===== src/rtl/atm_keypad_scanner.sv =====
// 4x4 active-low keypad scanner: row drive, 2-flop column synchroniser, press/release
// debounce and one strobed 5-bit key code per physical press.
module atm_keypad_scanner #(
  parameter int SCAN_DIV        = 16,
  parameter int DEBOUNCE_CYCLES = 50000
) (
  input  logic       clk,
  input  logic       reset,
  input  logic [3:0] col_in,
  output logic [3:0] row_out,
  output logic [4:0] digito,
  output logic       digito_stb,
  output logic       tecla_activa,
  output logic       multi_key
);

  typedef enum logic [1:0] {SCAN, DEB_PRESS, PRESSED, DEB_RELEASE} state_t;

  localparam logic [15:0] DIV_LAST = 16'(SCAN_DIV - 1);
  localparam logic [19:0] DEB_TGT  = 20'(DEBOUNCE_CYCLES);

  state_t      state;
  logic [1:0]  row_idx;
  logic [15:0] div;
  logic [19:0] deb_cnt;
  logic [3:0]  col_m;
  logic [3:0]  col_s;
  logic [3:0]  col_pat;
  logic [1:0]  key_row;
  logic [1:0]  key_col;

  logic [19:0] cnt_inc;
  logic        deb_done;
  logic        one_low;
  logic [1:0]  low_col;

  function automatic logic [3:0] row_drive(input logic [1:0] r);
    return ~(4'b0001 << r);
  endfunction

  function automatic logic [4:0] key_code(input logic [1:0] r, input logic [1:0] c);
    logic [4:0] code;
    case ({r, c})
      4'h0: code = 5'd1;   4'h1: code = 5'd2;   4'h2: code = 5'd3;   4'h3: code = 5'd16;
      4'h4: code = 5'd4;   4'h5: code = 5'd5;   4'h6: code = 5'd6;   4'h7: code = 5'd17;
      4'h8: code = 5'd7;   4'h9: code = 5'd8;   4'hA: code = 5'd9;   4'hB: code = 5'd18;
      4'hC: code = 5'd20;  4'hD: code = 5'd0;   4'hE: code = 5'd21;  default: code = 5'd19;
    endcase
    return code;
  endfunction

  always_ff @(posedge clk) begin
    if (reset) begin
      col_m <= 4'b1111;
      col_s <= 4'b1111;
    end else begin
      col_m <= col_in;
      col_s <= col_m;
    end
  end

  always_comb begin
    one_low = 1'b1;
    low_col = 2'd0;
    case (col_s)
      4'b1110: low_col = 2'd0;
      4'b1101: low_col = 2'd1;
      4'b1011: low_col = 2'd2;
      4'b0111: low_col = 2'd3;
      default: one_low = 1'b0;
    endcase
  end

  // Saturating increment; "reached" means this cycle's increment hits the target.
  assign cnt_inc  = (deb_cnt == 20'hFFFFF) ? deb_cnt : deb_cnt + 20'd1;
  assign deb_done = (cnt_inc >= DEB_TGT);

  always_ff @(posedge clk) begin
    if (reset) begin
      state        <= SCAN;
      row_idx      <= 2'd0;
      div          <= 16'd0;
      deb_cnt      <= 20'd0;
      col_pat      <= 4'b1111;
      key_row      <= 2'd0;
      key_col      <= 2'd0;
      row_out      <= 4'b1111;
      digito       <= 5'd0;
      digito_stb   <= 1'b0;
      tecla_activa <= 1'b0;
      multi_key    <= 1'b0;
    end else begin
      digito_stb <= 1'b0;
      multi_key  <= 1'b0;
      case (state)
        SCAN: begin
          row_out <= row_drive(row_idx);
          if (div == DIV_LAST) begin
            div <= 16'd0;
            if (one_low) begin
              key_row <= row_idx;
              key_col <= low_col;
              col_pat <= col_s;
              deb_cnt <= 20'd0;
              state   <= DEB_PRESS;
            end else begin
              multi_key <= (col_s != 4'b1111);
              row_idx   <= row_idx + 2'd1;
              row_out   <= row_drive(row_idx + 2'd1);
            end
          end else begin
            div <= div + 16'd1;
          end
        end
        DEB_PRESS: begin
          if (col_s == col_pat) begin
            deb_cnt <= cnt_inc;
            if (deb_done) begin
              digito       <= key_code(key_row, key_col);
              digito_stb   <= 1'b1;
              tecla_activa <= 1'b1;
              state        <= PRESSED;
            end
          end else begin
            row_idx <= row_idx + 2'd1;
            row_out <= row_drive(row_idx + 2'd1);
            div     <= 16'd0;
            state   <= SCAN;
          end
        end
        PRESSED: begin
          if (col_s == 4'b1111) begin
            deb_cnt <= 20'd0;
            state   <= DEB_RELEASE;
          end
        end
        DEB_RELEASE: begin
          if (col_s == 4'b1111) begin
            deb_cnt <= cnt_inc;
            if (deb_done) begin
              tecla_activa <= 1'b0;
              row_idx      <= 2'd0;
              row_out      <= 4'b1110;
              div          <= 16'd0;
              state        <= SCAN;
            end
          end else begin
            state <= PRESSED;
          end
        end
        default: state <= SCAN;
      endcase
    end
  end

endmodule


===== config.mk =====
export PLATFORM = asap7
export DESIGN_NAME = atm_keypad_scanner
export DESIGN_NICKNAME = d
export VERILOG_FILES = /design/src/rtl/atm_keypad_scanner.sv
export SDC_FILE = /design/constraint.sdc
export NUM_CORES = 1
export LEC_CHECK = 0
export BUFFER_PORTS_ARGS = -buffer_cell BUFx4_ASAP7_75t_R
export CORE_ASPECT_RATIO = 0.75
export CORE_MARGIN = 0.75
export CORE_UTILIZATION = 64
export CORNER = BC
export CTS_BUF_LIST = BUFx8_ASAP7_75t_R
export DETAILED_ROUTE_END_ITERATION = 10
export PLACE_DENSITY = 0.84
export SYNTH_ARGS = -nofsm -noshare
export SYNTH_HDL_FRONTEND = slang
export SYNTH_SLANG_ARGS = --single-unit

===== constraint.sdc =====
# times in ps, capacitances in fF
create_clock -name clk -period 360 [get_ports clk]
set_clock_uncertainty 20 [all_clocks]
set_input_delay 18 -clock clk [delete_from_list [all_inputs] [get_ports clk]]
set_output_delay 18 -clock clk [all_outputs]
set_load 5 [all_outputs]

* Yosys cells after proc, flatten, opt, wreduce, memory -nomap -nowiden *
Memories as Yosys holds them, arrays and structs flattened. A register that Yosys moved wholly into a read port is not among the register bits.
Cells that the tools add are included.

storage, ports and cells
  memory bits (read-only) = 80
  flip-flop bits (word level) = 63
  memories = 1
  bits of input ports = 6
  word-level logic and storage cells = 101
  output and inout bits = 12

cells by class
  shift-type cells = 2
  magnitude comparators = 1
  add/subtract/negate cells = 3
  equal/unequal tests = 23
  reductions and logical operators = 13
  bitwise operators = 6
  muxes and demuxes = 39

memory list
  memory           depth  bits a word  read ports  clocked after memory_dff  write ports  RTL line  source
  (no name shown)  16     5            1           1                         0            43        case ({r, c})

operators by type and width
  kind                                                   number
  two-way mux 20 bit                                     6
  one-hot mux 20 bit (4 select lines)                    1
  two-way mux 16 bit                                     4
  one-hot mux 16 bit (3 select lines)                    1
  two-way mux 2 bit                                      11
  adder 20 x 1 -> 20 bit, second input constant          1
  equality test 20 bit, second input constant            1
  >= comparator 20 x 16 -> 1 bit, second input constant  1
  two-way mux 4 bit                                      5
  != test 2 bit, second input constant                   9
  adder 16 x 1 -> 16 bit, second input constant          1
  equality test 16 x 4 -> 1 bit, second input constant   1
  equality test 4 bit, second input constant             4
  AND reduction 5 bit                                    3
  one-hot mux 2 bit (3 select lines)                     2
  one-hot mux 4 bit (3 select lines)                     1
  inverter 4 bit                                         2
  one-hot mux 2 bit (4 select lines)                     1
  OR reduction 4 bit                                     2
  left shift 1 x 2 -> 4 bit, first input constant        2
  two-way mux 1 bit                                      6
  != test 3 bit, second input constant                   2
  AND reduction 3 bit                                    2
  AND reduction 6 bit                                    1
  other kinds (13)                                       17

* Longest topological paths before layout *
Gate-level depths: netlist (run 1).

  depth in word-level cells = 6
  depth in mapped cells = 10
  depth with buffers taken out = 7

* Worst setup path before layout (run 1) *
No wires, ideal clock.

  kind = register to register
  start point = reg deb_cnt[1]
  end point = reg digito[0]
  period minus slack after synthesis = 313.0 ps
  setup slack = 47.0 ps
  stages on the path, launching flop included = 10
  path buffers = 2
  data required time = 324.8 ps
  library setup time = 15.2 ps
  arrival = 277.8 ps
  cells stage by stage = DFFHQNx1 -> OR5x1 -> BUFx6f -> OR4x1 -> BUFx6f -> AOI221x1 -> AND4x2 -> AOI211x1 -> NAND2x2 -> OA211x2

between the ends
  longest elaborated chain between the ends = 4
  elaborated cells on any way between the ends = 5
  those cells by class = add/sub (1); order compare (1); eq/ne (1); mux (1); reduce/logical (1)

ends and longest elaborated chain
  item                                                            RTL line  source
  start, declared                                                 25        logic [19:0] deb_cnt;
  start signal, assigned                                          117       deb_cnt <= cnt_inc;
  start signal, assigned                                          139       deb_cnt <= cnt_inc;
  adder 20 x 1 -> 20 bit or equality test 20 bit (tied branches)  75        assign cnt_inc = (deb_cnt == 20'hFFFFF) ? deb_cnt : deb_cnt + 20'd1;
  two-way mux 20 bit (*)                                          75
  >= comparator 20 x 16 -> 1 bit (*)                              76        assign deb_done = (cnt_inc >= DEB_TGT);
  AND reduction 3 bit (no source line) (*)                        --
  end, declared                                                   11        output logic [4:0] digito,

Mark *: on every way between the ends. The rest lies on a longest branch, timed or not.
A chain may end at the register's enable or synchronous reset.

* Worst setup path after layout (run 1) *
  start point = reg deb_cnt[0]
  end point = reg digito[0]

Same word-level chain as after synthesis.

==> results of run 1 <==
## through the flow
stage	hold slack (ps)	setup WS, ps	utilization [%]	instance area [sq um]	power, mW
2_1_floorplan	2.551	46.99	-	65.23	0.3239
3_5_place_dp	10.90	24.40	65.92	66.12	0.3256
4_1_cts	0.1835	28.56	68.71	68.92	0.5498
3_3_place_gp	10.52	32.51	65.92	66.12	0.3252
6_report	1.203	26.37	68.71	68.92	0.5486
5_1_grt	0.5361	14.40	68.71	68.92	0.5604
## cells by family (layout without fill, tap and decap cells)
| logic type | Yosys count | after routing |
|---|---|---|
| compound gates | 140 | 140 |
| flops | 68 | 68 |
| buf+inv | 95 | 105 |
| xor+xnor | 11 | 11 |
| simple gates | 217 | 217 |
## worst max path at each step
| stage | from | end | slack (ps) |
|---|---|---|---|
| after floorplan | deb_cnt[1] | digito[0] | 47 |
| after global placement | deb_cnt[0] | digito[4] | 33 |
| after detailed placement | deb_cnt[0] | digito[0] | 24 |
| after CTS | deb_cnt[0] | digito[0] | 29 |
| after global routing | deb_cnt[0] | digito[0] | 14 |
| final | deb_cnt[0] | digito[0] | 26 |
## final cells by class
cell class / instances / share of cell area (%)
Multi-Input combinational cell: 368 / 57.69
Sequential cell: 68 / 28.77
Timing Repair Buffer: 34 / 4.443
Inverter: 55 / 3.491
Tap cell: 64 / 2.708
Clock buffer: 9 / 2.285
Clock inverter: 7 / 0.6135
## layer usage
layer	vias to the layer above	track usage, %	share of wire [%]
M7	-	0	0
M1	1925	-	-
M3	310	22.63	48
M5	0	2.303	1.4
M4	23	2.664	11
M2	2646	26.11	39
M6	0	0	0
## cell usage in the layout (no fill, tap or decap), drive strengths merged, types with 7 or more instances in the layout
cell type | Yosys | routed
NOR2 | 33 | 33
AND5 | 7 | 7
OR5 | 11 | 11
INV | 55 | 62
OR4 | 18 | 18
AND3 | 25 | 25
OAI21 | 11 | 11
BUF | 40 | 43
AND2 | 14 | 14
AO21 | 38 | 38
DFFHQN | 68 | 68
AND4 | 23 | 23
AOI211 | 8 | 8
NAND3 | 8 | 8
NAND2 | 38 | 38
OA21 | 24 | 24
OR3 | 26 | 26
AOI21 | 11 | 11
OA211 | 17 | 17
AO221 | 14 | 14
OR2 | 12 | 12
XOR2 | 7 | 7
## power by group
part	total (mW)	internal [mW]	switching (mW)
clock network	0.229	0.120	0.109
registers	0.292	0.288	0.00395
logic	0.0280	0.0136	0.0144
## worst max-delay path: cells and delay by family, from the launching register on
family	cells	cell delay [ps]
and+or+nand+nor	4	164
DFF	1	53
AOI/OAI and AO/OA	3	85
## flip-flops by register name (all words and copies together), names as in the netlist
| name | flops |
|---|---|
| tecla_activa | 1 |
| row_idx | 2 |
| digito | 5 |
| row_out | 4 |
| col_pat | 4 |
| col_s | 4 |
| multi_key | 1 |
| digito_stb | 1 |
| deb_cnt | 20 |
| col_m | 4 |
| div | 16 |
| key_col | 2 |
| key_row | 2 |
| state | 2 |
## repair_timing
item / in CTS / in global routing
endpoints found under the hold margin: 9 / 0
setup buffers: 0 / 0
hold buffers: 11 / 0
==> impl_metrics.csv, run 1 <==
group,metric,value,unit
outcome,status,"finished clean",
die,ios,18,
synth,yosys.area_share.simple,32.16,%
hold_path,hp-class,"in2reg",
route,vias,4904,
route,wl_m3,567,um
power,leakage,45.36,nW
timing,clock.fmax,2.997,GHz
route,drt_iter0_markers,174,
critical_path,cp-end-kind,"flop",
clocking,cts_tree,"built",
clocking,numCtsBuffers,9,
critical_path,r2r_cells,7,
finish,n_antenna_cell,0,
route,wl_m2,462,um
synth,yosys.area_share.adder,0,%
place,portBuffers,17,
timing,setup_tns,0,ps
critical_path,critPathMaxStageDelay,53,ps
synth,synth_xor_area_share,2.705,%
die,num_rows,32,
critical_path,reg2reg_from,"deb_cnt[0]",
global_route,grt_max_degree,47,
timing,finalHoldViolations,0,
synth,synthTopCellsByCount,"DFFHQNx1, INVx1, AO21x1",
critical_path,rr_endpoint,"digito[0]",
route,wl_per_cell,1.934,um
finish,synthToLayoutAreaGrowth,5.655,%
finish,drive_gt1_share,25.88,%
critical_path,path_max_fanout,7,
synth,synth_compound_area_share,26.08,%
global_route,grt_pass1_wl,1.942,mm
synth,synth_cell_types,39,
die,core_area,100.3,sq um
timing,period_share,92.68,%
clocking,clk_latency,41,ps
hold_path,hold_path_end,"col_m[1]",
critical_path,arrival,346,ps
job,maxCapViolCount,0,
critical_path,cp_cell_sequence,"OR5x1 > OR4x1 > AOI221x1 > AND4x2 > AOI211x1 > NAND2x2 > OA211x2",
synth,yosys.area.top_type_share,30.40,%
die,die_w,13.16,um
critical_path,rrSetupSlack,26,ps
synth,avgSynthCellArea,0.1228,sq um
synth,yosysSeqAreaShare,30.40,%
power,powerDensity,7960,nW/um^2
clocking,cts.path.max_buffers,2,
timing,rsz0062_at_grt,"no",
synth,ys_top_cells_by_area,"DFFHQNx1, AO21x1, NAND2x1, NOR2x1, OA21x2",
synth,syn_area,65.23,sq um
synth,synth_fp_nets,537,
route,drt-vias-per-instance,8.106,
synth,synth_comb_area_leader,"simple AND/OR/NAND/NOR gates",
route,ant_nets,0,
place,place_hpwl,828.5,um
hold_path,holdPathStages,4,
timing,worst_pin_slew,131.5,ps
critical_path,start_kind,"flop",
hold_path,min-delay-start,"col_in[1]",
die,initial_core_util,65.03,%
timing,setup_viol,0,
power,peakVddDrop,2.669,mV
synth,yosys.area.top_type,"DFFHQNx1",
synth,yosysWarnings,1,
finish,regArea,19.83,sq um
global_route,grt_pass1_vias,4347,
global_route,grt_util_all_layers,11.12,%
route,totalWireLength,1.170,mm
synth,yosysMostFrequentCell,"DFFHQNx1",
finish,finalNetCount,542,
place,dp.cells,578,
clocking,cts_sinks,68,
clocking,cts_max_level,3,
global_route,grt_overflow,0,
clocking,clk_pin_slew_worst_paths,11,ps
route,drcViolationCount,0,
timing,final-max-slew-violation-count,0,
critical_path,required,373,ps
timing,period_needed,333.6,ps
place,routabilityCongestion,0.5759,
die,dieArea,134.8,sq um
finish,fill_cells,506,
die,die_h,10.24,um
timing,relSlewSlack,58.90,%
clocking,cts_resized,0,
synth,synth-seq-cells,68,
route,wl_m4,125,um
critical_path,slowest_stage,"DFFHQNx1",
synth,synth_cells,531,
synth,ys.flop_type,"DFFHQNx1",
route,drt_first_pass_iters,4,
finish,multiInputGateArea,39.76,sq um
synth,async_reset_ff_share,0,%
finish,stdcell_count,605,
clocking,cts-root-buf,"BUFx8",
critical_path,crit_type,"reg2reg",
(Power assumes the default switching activity.)
==> inputs of run 2 (changes only) <==
CELL_PAD_IN_SITES_DETAIL_PLACEMENT = 1   (was unset)
CELL_PAD_IN_SITES_GLOBAL_PLACEMENT = 1   (was unset)
CORE_UTILIZATION = 51   (was 64)
PLACE_DENSITY = unset   (was 0.84)
PLACE_DENSITY_LB_ADDON = 0.1   (was unset)
==> run 2 against run 1 <==
  * Global-route usage shrank 0.54 points
  * Non-clock buffer count is 2 higher
  * Power increased by 0.94%
  * Clock-buffer cell count is 1 higher
  * Fmax fell by 3.6%
  * Sequential cell count stayed put
  * Worst hold slack better by 1.0 ps
  * Clock power increased by 2%
  * Wire length increased by 17%
  * Design area rose by 0.61%
  * Setup slack worse by 12 ps
  * Highest routed layer unchanged
==> impl_metrics.csv, run 2 (synthesis results as in run 1) <==
group,metric,value,unit
die,core_area,126.5,sq um
route,vias,4920,
route,wl_m3,638,um
timing,setup_ws,14.05,ps
clocking,clk_latency,40,ps
critical_path,cp-end-kind,"flop",
global_route,grt_pass1_wl,2.230,mm
finish,stdcell_count,613,
critical_path,start_kind,"flop",
finish,regMostFlops,"deb_cnt",
clocking,clk_pin_slew_worst_paths,11,ps
route,wl_m2,623,um
die,num_rows,36,
critical_path,reg2reg_from,"deb_cnt[3]",
power,leakage,45.78,nW
route,drcViolationCount,0,
timing,final-max-slew-violation-count,0,
power,peakVddDrop,2.488,mV
clocking,cts_sinks,68,
hold_path,min-delay-start,"col_in[3]",
finish,fill_cells,867,
finish,top_regs,"deb_cnt x20, div x16, digito x5",
timing,rsz0062_at_grt,"no",
critical_path,r2r_cells,7,
power,powerDensity,7986,nW/um^2
clocking,cts_tree,"built",
route,wl_per_cell,2.225,um
die,dieArea,164.4,sq um
hold_path,hold_path_end,"col_m[3]",
critical_path,slowest_stage,"OR5x1",
critical_path,rr_endpoint,"digito[4]",
finish,final_cell_mix,"DFFHQNx1, INVx1, AO21x1",
timing,worst_pin_slew,136.2,ps
critical_path,arrival,358,ps
place,dpl_cell_area,66.50,sq um
timing,relSlewSlack,57.44,%
die,die_h,11.29,um
timing,setup_viol,0,
global_route,grt_util_all_layers,10.59,%
job,maxCapViolCount,0,
timing,holdWs,2.216,ps
global_route,grt_max_degree,59,
critical_path,required,372,ps
finish,finish.utilization,54.82,%
timing,clock.fmax,2.891,GHz
finish,final_common_cell,"DFFHQNx1",
clocking,cts_setup_buffers,0,
timing,period_share,96.10,%
critical_path,critPathMaxStageDelay,60,ps
power,p_total,0.5538,mW
finish,largest_register_ff_count,20,
finish,n_antenna_cell,0,
finish,stdcell_area,69.34,sq um
route,totalWireLength,1.364,mm
global_route,grt_pass1_vias,4668,
place,portBuffers,17,
timing,period_needed,345.9,ps
die,initial_core_util,51.57,%
finish,synthToLayoutAreaGrowth,6.303,%
clocking,cts-root-buf,"BUFx8",
finish,drive_gt1_share,26.06,%
outcome,status,"finished clean",
place,dp.cells,587,
finish,finalNetCount,544,
clocking,cts_resized,0,
hold_path,hp-class,"in2reg",
critical_path,cp_cell_sequence,"OR5x1 > OR4x1 > AOI221x1 > AND4x2 > AOI211x1 > NAND2x2 > OA211x2",
timing,setup_tns,0,ps
critical_path,crit_type,"reg2reg",
hold_path,holdPathStages,4,
route,ant_nets,0,
route,wl_m4,89,um
die,ios,18,
global_route,grt_overflow,0,
clocking,cts_max_level,3,
clocking,numCtsBuffers,9,
route,drt_first_pass_iters,4,
die,die_w,14.56,um
critical_path,path_max_fanout,9,
route,drt-vias-per-instance,8.026,
route,drt_iter0_markers,123,
place,routabilityCongestion,0.5539,
clocking,cts.path.max_buffers,2,
place,post-place-ws,13.71,ps
critical_path,rrSetupSlack,14,ps
timing,finalHoldViolations,0,
place,place_hpwl,937.2,um
-- run 2: worst max-delay path by stage --
stage                     from        end  depth (start not counted)
finish              deb_cnt[3]  digito[4]                          7
floorplan           deb_cnt[1]  digito[0]                          9
global placement    deb_cnt[3]  digito[2]                          7
detailed placement  deb_cnt[3]  digito[0]                          7
global route        deb_cnt[3]  digito[0]                          7
CTS                 deb_cnt[3]  digito[0]                          7
-- run 2: metal layers --
metal | GRT usage, % | part of all wire (%) | vias to the layer above
M6 | 0 | 0 | 0
M5 | 1.652 | 0.95 | 0
M7 | 0 | 0 | -
M4 | 2.602 | 6.5 | 15
M1 | - | - | 1927
M3 | 20.20 | 47 | 217
M2 | 26.88 | 46 | 2761
-- run 2: layout make-up --
class                      instances  area, sq um  area share [%]
clock buffer                      10        1.750           2.523
timing repair buffer              36        3.281           4.731
clock inverter                     4       0.2187          0.3154
multi-input combinational        368        39.76           57.34
inverter                          55        2.406           3.469
tap                               72        2.100           3.028
sequential                        68        19.83           28.60
-- run 2: critical path: cells and delay by family (launching register included) --
family | cells | cell delay (ps)
compound gates | 3 | 87
simple gates | 4 | 179
flops | 1 | 46
-- run 2: report_power, final --
| part | total (mW) | switching [mW] | internal (mW) |
|---|---|---|---|
| clock | 0.233 | 0.105 | 0.128 |
| sequential | 0.291 | 0.00346 | 0.288 |
| combinational | 0.0294 | 0.0154 | 0.0140 |
| total | 0.554 | 0.124 | 0.430 |
-- run 2: repair_timing --
item	in CTS	in global routing
hold buffers	12	0
hold endpoints to repair	7	0
endpoints found under the setup margin	0	0
==> inputs of run 3 (changes only) <==
clock period = 330 ps   (was 360 ps; I/O delays follow)
==> run 3 against run 2 <==
  * Critical path type unchanged
  * Non-clock buffer count increased by 13
  * Sequential power increased by 8.9%
  * Die area unchanged
  * Worst hold slack improved by 8.7 ps
  * Wire length increased by 0.59%
  * Combinational power increased by 15%
==> impl_metrics.csv, run 3 (synthesis results as in run 1) <==
group,metric,value,unit
job,maxCapViolCount,0,
route,drt_first_pass_iters,3,
power,p_comb_share,5.6,%
critical_path,cp_cell_sequence,"OR5x2 > OR4x1 > AOI221x1 > AND4x2 > AOI211x1 > NAND2x2 > OA211x2",
timing,final-max-slew-violation-count,0,
place,dpl_cell_area,67.64,sq um
die,die_h,11.29,um
place,dp.cells,600,
outcome,status,"finished clean",
die,initial_core_util,51.57,%
finish,drive_gt1_share,27.75,%
place,place_hpwl,969.4,um
timing,setup_tns,0,ps
finish,synthToLayoutAreaGrowth,8.136,%
global_route,grt_overflow,0,
route,drcViolationCount,0,
critical_path,rrSetupSlack,8,ps
clocking,clk_latency,40,ps
finish,regArea,19.83,sq um
critical_path,arrival,334,ps
timing,period_share,97.59,%
timing,period_needed,322.0,ps
clocking,cts_max_level,3,
finish,regMostFlops,"deb_cnt",
power,leakage,47.49,nW
route,totalWireLength,1.372,mm
power,seq_power_share,52.1,%
clocking,numCtsBuffers,9,
power,clockPowerShare,42.3,%
finish,final_cell_mix,"DFFHQNx1, INVx1, AO21x1",
clocking,cts_tree,"built",
finish,final_common_cell,"DFFHQNx1",
timing,finalHoldViolations,0,
critical_path,crit_type,"reg2reg",
clocking,cts.path.max_buffers,2,
global_route,grt_max_degree,46,
route,ant_nets,0,
power,p_int,0.4711,mW
timing,relSlewSlack,57.04,%
place,routabilityCongestion,0.5518,
finish,finalNetCount,557,
power,power.share.switching,22.59,%
die,ios,18,
critical_path,slowest_stage,"OR5x2",
finish,multiInputGateArea,39.77,sq um
die,die_w,14.56,um
route,drt_iter0_markers,136,
finish,n_antenna_cell,0,
power,powerDensity,8628,nW/um^2
route,vias,4931,
timing,rsz0062_at_grt,"no",
global_route,grt_util_all_layers,10.56,%
power,peakVddDrop,2.594,mV
critical_path,start_kind,"flop",
power,power_switching,0.1375,mW
die,core_area,126.5,sq um
clocking,clk_pin_slew_worst_paths,12,ps
finish,stdcell_area,70.54,sq um
route,wl_per_cell,2.188,um
critical_path,required,342,ps
timing,clock.fmax,3.105,GHz
timing,setup_viol,0,
place,portBuffers,17,
die,num_rows,36,
finish,largest_register_ff_count,20,
finish,top_regs,"deb_cnt x20, div x16, digito x5",
die,dieArea,164.4,sq um
timing,worst_pin_slew,137.5,ps
clocking,cts_sinks,68,
hold_path,hp-class,"reg2reg",
finish,stdcell_count,627,
global_route,grt_pass1_vias,4532,
clocking,cts_setup_buffers,0,
global_route,grt_pass1_wl,2.223,mm
critical_path,critPathMaxStageDelay,56,ps
critical_path,cp-end-kind,"flop",
finish,fill_cells,902,
clocking,cts-root-buf,"BUFx8",
critical_path,path_max_fanout,9,
route,drt-vias-per-instance,7.864,
run 3: path summary, 6_finish.rpt:
| path | from | endpoint | depth (start not counted) |
|---|---|---|---|
| worst max register to register | deb_cnt[2] | digito[2] | 7 |
| worst max-delay path | deb_cnt[2] | digito[2] | 7 |
| worst min-delay path | col_m[0] | col_s[0] | 1 |
| worst min register to register | col_m[0] | col_s[0] | 1 |
run 3: worst max-delay path, delay by kind of cell (launching register included):
kind | cells | cell delay [ps]
flops | 1 | 45
simple gates | 4 | 162
compound gates | 3 | 82
run 3: through the flow:
stage | hold slack (ps) | setup slack [ps] | util (%) | total power, mW
2_1_floorplan | 1.051 | 16.99 | - | 0.3534
3_3_place_gp | 10.56 | 4.747 | 53.47 | 0.3570
3_5_place_dp | 10.75 | -2.486 | 53.47 | 0.3574
4_1_cts | 10.24 | 1.199 | 55.75 | 0.6108
5_1_grt | 10.56 | 0.4637 | 55.76 | 0.6221
6_report | 10.90 | 7.966 | 55.76 | 0.6086
run 3: what timing repair did:
item                                    4_1_cts  5_1_grt
endpoints found under the hold margin         4        0
endpoints found under the setup margin        0        5
hold buffers                                 12        0
resized for setup                             0        1
run 3: power by group through the flow:
stage / clock network, mW / logic [mW] / registers (mW)
after global placement: 0 / 0.0304 / 0.327
after global routing: 0.270 / 0.0352 / 0.317
after floorplan: 0 / 0.0283 / 0.325
after CTS: 0.260 / 0.0337 / 0.317
after detailed placement: 0 / 0.0307 / 0.327
final: 0.258 / 0.0338 / 0.317
run 3: layout make-up:
type                       instances  area share, %
sequential                        68          28.11
timing repair buffer              49          6.263
clock buffer                      10          2.480
multi-input combinational        368          56.39
clock inverter                     5         0.3721
tap                               72          2.976
inverter                          55          3.411
run 3: routing by layer:
| layer | vias up | GRT usage, % | wire [um] |
|---|---|---|---|
| M1 | 1954 | - | - |
| M2 | 2752 | 27.30 | 628 |
| M3 | 213 | 19.73 | 628 |
| M4 | 12 | 2.699 | 105 |
| M5 | 0 | 1.495 | 9 |
| M6 | 0 | 0 | 0 |
| M7 | - | 0 | 0 |
